[src/rtl/spi_ram_pkg.sv]
// Shared types for the SPI/host RAM arbiter: SPI command encoding and
// read-owner tags used by the return pipeline.
package spi_ram_pkg;

  localparam int CMD_W = 2;

  typedef enum logic [CMD_W-1:0] {
    WR_ADDR = 2'b00,
    WR_DATA = 2'b01,
    RD_ADDR = 2'b10,
    RD_DATA = 2'b11
  } cmd_e;

  // Encoding doubles as the requester index in the arbiter's req/gnt vectors.
  typedef enum logic {
    OWN_SPI  = 1'b0,
    OWN_HOST = 1'b1
  } owner_e;

  // Data commands are the ones that turn into a RAM access.
  function automatic logic is_data_cmd(input cmd_e c);
    return (c == WR_DATA) || (c == RD_DATA);
  endfunction

endpackage

[src/rtl/rr_arb2.sv]
// Two-requester round-robin arbiter. Requester 0 is SPI, requester 1 is host.
// The pointer names the requester that wins the next tie; it moves to the
// other requester whenever a grant is taken.
module rr_arb2
  import spi_ram_pkg::*;
(
  input  logic       clk,
  input  logic       rst_n,
  input  logic [1:0] req,
  input  logic       advance,
  output logic [1:0] gnt
);

  owner_e ptr_q;

  // One-hot grant: a lone requester always wins, a tie goes to the pointer.
  always_comb begin
    gnt = 2'b00;
    case (req)
      2'b01:   gnt = 2'b01;
      2'b10:   gnt = 2'b10;
      2'b11:   gnt = (ptr_q == OWN_SPI) ? 2'b01 : 2'b10;
      default: gnt = 2'b00;
    endcase
  end

  // Pointer register: after a grant, favour the requester that did not win.
  always_ff @(posedge clk or negedge rst_n) begin
    if (!rst_n) begin
      ptr_q <= OWN_SPI;
    end else if (advance && (gnt != 2'b00)) begin
      ptr_q <= gnt[0] ? OWN_HOST : OWN_SPI;
    end
  end

endmodule

[src/rtl/spi_ram_arbiter.sv]
// Shares one single-port RAM between the SPI slave command path and a local
// host port. SPI words are decoded into address latches and a single pending
// access; host accesses arrive as valid/ready. A round-robin arbiter issues at
// most one RAM access per cycle and read data is routed back to its owner.
module spi_ram_arbiter
  import spi_ram_pkg::*;
#(
  parameter int MEM_DEPTH = 256,
  parameter int ADDR_SIZE = 8,
  parameter int DATA_W    = 8
) (
  input  logic                       clk,
  input  logic                       rst_n,
  input  logic [CMD_W+ADDR_SIZE-1:0] rx_data,
  input  logic                       rx_valid,
  output logic [DATA_W-1:0]          tx_data,
  output logic                       tx_valid,
  input  logic                       host_req,
  input  logic                       host_we,
  input  logic [ADDR_SIZE-1:0]       host_addr,
  input  logic [DATA_W-1:0]          host_wdata,
  output logic                       host_gnt,
  output logic                       host_rvalid,
  output logic [DATA_W-1:0]          host_rdata,
  output logic                       mem_en,
  output logic                       mem_we,
  output logic [ADDR_SIZE-1:0]       mem_addr,
  output logic [DATA_W-1:0]          mem_wdata,
  input  logic [DATA_W-1:0]          mem_rdata,
  output logic                       spi_overrun
);

  if (MEM_DEPTH > (1 << ADDR_SIZE)) begin : g_depth_chk
    $error("MEM_DEPTH does not fit in ADDR_SIZE address bits");
  end

  // SPI word decode
  logic                 rx_valid_q;
  logic                 rx_edge;
  cmd_e                 rx_cmd;
  logic [ADDR_SIZE-1:0] rx_payload;
  logic                 data_cmd;

  // SPI address latches and the single pending SPI access
  logic [ADDR_SIZE-1:0] wr_addr;
  logic [ADDR_SIZE-1:0] rd_addr;
  logic                 spi_pend;
  logic                 pend_we;
  logic [ADDR_SIZE-1:0] pend_addr;
  logic [DATA_W-1:0]    pend_wdata;

  // Arbitration
  logic [1:0] arb_req;
  logic [1:0] arb_gnt;
  logic       spi_win;
  logic       host_win;
  logic       read_win;

  // Read-owner tag pipeline and SPI read-data hold
  logic              vld_p0;
  logic              vld_p1;
  owner_e            own_p0;
  owner_e            own_p1;
  logic              spi_ret;
  logic              tx_valid_q;
  logic [DATA_W-1:0] tx_data_q;

  assign rx_cmd     = cmd_e'(rx_data[CMD_W+ADDR_SIZE-1 -: CMD_W]);
  assign rx_payload = rx_data[ADDR_SIZE-1:0];
  assign rx_edge    = rx_valid && !rx_valid_q;
  assign data_cmd   = rx_edge && is_data_cmd(rx_cmd);

  // A command captured this cycle only becomes a candidate next cycle, so a
  // simultaneous host request wins the cycle of the SPI edge.
  assign arb_req  = {host_req, spi_pend};
  assign spi_win  = arb_gnt[OWN_SPI];
  assign host_win = arb_gnt[OWN_HOST];
  assign host_gnt = host_win;
  assign read_win = (spi_win && !pend_we) || (host_win && !host_we);

  rr_arb2 u_arb (
    .clk     (clk),
    .rst_n   (rst_n),
    .req     (arb_req),
    .advance (|arb_req),
    .gnt     (arb_gnt)
  );

  // Registered copy of rx_valid; rx_valid is a level held for several cycles.
  always_ff @(posedge clk or negedge rst_n) begin
    if (!rst_n) begin
      rx_valid_q <= 1'b0;
    end else begin
      rx_valid_q <= rx_valid;
    end
  end

  // Address-setting commands only update the latches; no RAM access.
  always_ff @(posedge clk or negedge rst_n) begin
    if (!rst_n) begin
      wr_addr <= '0;
      rd_addr <= '0;
    end else if (rx_edge) begin
      if (rx_cmd == WR_ADDR) wr_addr <= rx_payload;
      if (rx_cmd == RD_ADDR) rd_addr <= rx_payload;
    end
  end

  // Pending SPI access: a data command arriving while one is still pending is
  // dropped (the older one is kept) and the sticky overrun flag is raised.
  always_ff @(posedge clk or negedge rst_n) begin
    if (!rst_n) begin
      spi_pend    <= 1'b0;
      pend_we     <= 1'b0;
      pend_addr   <= '0;
      pend_wdata  <= '0;
      spi_overrun <= 1'b0;
    end else begin
      if (spi_win) spi_pend <= 1'b0;
      if (data_cmd) begin
        if (spi_pend) begin
          spi_overrun <= 1'b1;
        end else begin
          spi_pend   <= 1'b1;
          pend_we    <= (rx_cmd == WR_DATA);
          pend_addr  <= (rx_cmd == WR_DATA) ? wr_addr : rd_addr;
          pend_wdata <= DATA_W'(rx_payload);
        end
      end
    end
  end

  // ---- stage p0: winner registered onto the RAM bus, read tag launched ----
  always_ff @(posedge clk or negedge rst_n) begin
    if (!rst_n) begin
      mem_en    <= 1'b0;
      mem_we    <= 1'b0;
      mem_addr  <= '0;
      mem_wdata <= '0;
      vld_p0    <= 1'b0;
      own_p0    <= OWN_SPI;
    end else begin
      mem_en <= spi_win || host_win;
      vld_p0 <= read_win;
      own_p0 <= spi_win ? OWN_SPI : OWN_HOST;
      if (spi_win) begin
        mem_we    <= pend_we;
        mem_addr  <= pend_addr;
        mem_wdata <= pend_wdata;
      end else if (host_win) begin
        mem_we    <= host_we;
        mem_addr  <= host_addr;
        mem_wdata <= host_wdata;
      end else begin
        mem_we    <= 1'b0;
      end
    end
  end

  // ---- stage p1: tag aligned with mem_rdata from the RAM ----
  always_ff @(posedge clk or negedge rst_n) begin
    if (!rst_n) begin
      vld_p1 <= 1'b0;
      own_p1 <= OWN_SPI;
    end else begin
      vld_p1 <= vld_p0;
      own_p1 <= own_p0;
    end
  end

  assign spi_ret     = vld_p1 && (own_p1 == OWN_SPI);
  assign host_rvalid = vld_p1 && (own_p1 == OWN_HOST);
  assign host_rdata  = host_rvalid ? mem_rdata : '0;
  assign tx_valid    = tx_valid_q || spi_ret;
  assign tx_data     = spi_ret ? mem_rdata : tx_data_q;

  // SPI read result is held until the next accepted SPI command.
  always_ff @(posedge clk or negedge rst_n) begin
    if (!rst_n) begin
      tx_valid_q <= 1'b0;
      tx_data_q  <= '0;
    end else if (spi_ret) begin
      tx_valid_q <= 1'b1;
      tx_data_q  <= mem_rdata;
    end else if (rx_edge) begin
      tx_valid_q <= 1'b0;
    end
  end

endmodule

[config.mk]
export PLATFORM = ihp-sg13g2
export DESIGN_NAME = spi_ram_arbiter
export DESIGN_NICKNAME = d
export VERILOG_FILES = /design/src/rtl/spi_ram_pkg.sv /design/src/rtl/rr_arb2.sv /design/src/rtl/spi_ram_arbiter.sv
export SDC_FILE = /design/constraint.sdc
export NUM_CORES = 1
export LEC_CHECK = 0
export ABC_AREA = 1
export ABC_CLOCK_PERIOD_IN_PS = 2200
export BUFFER_PORTS_ARGS = -buffer_cell sg13g2_buf_4
export CAP_MARGIN = 10
export CORE_MARGIN = 20
export CORE_UTILIZATION = 42
export CTS_BUF_LIST = sg13g2_buf_8
export DETAILED_ROUTE_END_ITERATION = 6
export MAX_ROUTING_LAYER = Metal4
export PLACE_DENSITY = 0.77
export SLEW_MARGIN = 10
export SYNTH_ARGS = -nofsm -noshare
export SYNTH_HDL_FRONTEND = slang
export SYNTH_SLANG_ARGS = --single-unit
export TNS_END_PERCENT = 100
[constraint.sdc]
create_clock -name clk -period 2.2 [get_ports clk]
set_input_delay 0.11 -clock clk [delete_from_list [all_inputs] [get_ports clk]]
set_output_delay 0.11 -clock clk [all_outputs]
set_load 0.02 [all_outputs]
==> out/metrics.cfg <==
[run_status]
status=finished with violations
violations=fanout limit

[placement]
dpl-instance-area_sq_um=6590
place_congestion=0.674
dp_hpwl_microns=8310
place.port_buffers=76
place_inst=426

[clocking]
cts.clk_slew.worst_paths_ps=30
cts-root-buf=buf_8
insertion_delay_ps=230
cts_max_level=4
cts_resized=0
tritoncts=done
cts_hold_buffers=1
cts_setup_buffers=0
numCtsBuffers=17
cts_buffer_depth=2
clock_sinks=68

[timing]
tns_ps=0
fin_crit_sh_pct=58.3
whs_ps=57.4
worstMarginPinSlew_ps=260
hold_viol_final=0
rsz0062_at_grt=false
drv_fanout=1
setup_viol=0
max_freq_mhz=780
fin_crit_ps=1280
maxSlewHeadroom_pct=89.6
finalMaxSlewViolations=0
finClkSkew_ps=5.02

[final_layout]
fillers=682
syn2layout_area_growth_pct=30.4
diodes=0
fin_area_sq_um=7070
final_cells=456
final_util_pct=56.9
final_layout_size_suffix_gt1_share_pct=21.9
layout.nets=485

[yosys]
synthTopCellsByCount=nand2_1, dfrbpq_1, nand3_1
syn_inst=333
yosysMostFrequentCell=nand2_1
synth_nets=372
syn_area_per_cell_sq_um=16.3
netlist_area_sq_um=5420
ys_seq_elements=68
ys_top_cells_by_area=dfrbpq_1, nand2_1, nand3_1, o21ai_1, inv_1
yosysTopAreaCell=dfrbpq_1
ys_seq_area_share_pct=61.4
ys_warn_count=1
synth_cell_types=17
synth_top_area_share_pct=61.4
ys.flop_type=dfrbpq_1

[die]
core.rowCount=29
die_w_microns=154
ios=77
coreArea_sq_um=12400
start_util_pct=43.7
dieArea_sq_um=23600
tap_cells=0
die_height_microns=154

[grt]
antenna_found_initial=0
grt_pass1_vias=2694
grt_use_total_pct=8.96
grt_max_degree=17
grt_first_pass_wirelength_microns=16900
overflow=0

[power_and_ir_drop]
p_leak_uw=0.381
power_density_nw_per_um2=622
ir_drop_mv=11.5

[routing]
first_pass_iters=4
wirelength_microns=10600
drc=0
drtIter0Drc=111
vias=2458
vias_per_cell=5.39
routedWlPerCell_microns=23.3
ant_nets=0

[setup_path]
crit_type=reg -> out
critPathCaptureType=output port
required_ps=2090
crit_path_start_kind=flop
critPathMaxFanout=8
arrival_ps=1170

[hold_path]
hp-class=in -> reg

[job]
drv_cap=0

-- metal layers --
metal   wire length, microns  vias up  track usage (%)
Metal5                     0        -                -
Metal4                    84        0                0
Metal3                  5250       20             11.3
Metal2                  5280     1103             14.8
Metal1                     -     1335                -
-- cells in the final DEF, fill, tap and decap left out, drive strengths merged --
| cell | count |
|---|---|
| a21oi | 3 |
| buf | 122 |
| dfrbpq | 68 |
| dlygate4sd3 | 1 |
| inv | 32 |
| nand2 | 161 |
| nand2b | 2 |
| nand3 | 42 |
| nor2 | 11 |
| nor3 | 1 |
| o21ai | 13 |
-- registers in the layout, indices dropped and copies added, names as in the netlist, 8 cells and up --
| name | cells |
|---|---|
| mem_addr | 8 |
| mem_wdata | 8 |
| pend_addr | 8 |
| pend_wdata | 8 |
| rd_addr | 8 |
| tx_data_q | 8 |
| wr_addr | 8 |
-- where the power goes --
part | internal, uW | total (uW) | switching [uW]
combinational | 473 | 1030 | 557
sequential | 2290 | 2430 | 141
clock | 578 | 934 | 357
total | 3340 | 4400 | 1050
-- path summary, 6_finish.rpt --
path | from | end | slack [ps] | depth (start not counted)
worst min register to register | vld_p0 | vld_p1 | 200 | 0
worst max-delay path | own_p1 | tx_data[5] | 920 | 6
worst max register to register | rx_valid_q | wr_addr[2] | 1140 | 5
min in group asynchronous | rst_n | pend_wdata[5] | 100 | 1
worst min-delay path | rx_data[6] | pend_wdata[6] | 60 | 3
max in group asynchronous | rst_n | mem_addr[0] | 1420 | 4
-- per-stage QoR --
stage                     power, uW  setup slack [ps]
after floorplan                2920              1270
after global placement         3460              1190
after detailed placement       3490              1150
after CTS                      4430               912
after global routing           4590               788
final                          4400               918
-- area by class of cell --
cell class	count	area [sq um]	area share [%]
repair buffers	106	1330	18.8
inverters	20	111	1.57
multi-input cells	233	1830	25.9
flip-flops and latches	68	3330	47.1
clock inverters	12	65.3	0.924
clock buffers	17	401	5.67
-- critical path: stages, from the launching register on --
cell	delay [ps]
dfrbpq_1	180
nand2b_1	100
buf_1	170
buf_1	190
nand2_1	80
o21ai_1	80
buf_4	150
-- cell families (layout without fill, tap and decap cells) --
logic type	count (synthesis)	after routing	share of synthesized area, %
AO/OA/AOI/OAI	16	16	2.88
flip-flops	68	68	61.4
buffers and inverters	32	155	4.79
AND/OR/NAND/NOR	217	217	30.9
Note: power is estimated with default switching activity, not from simulation.
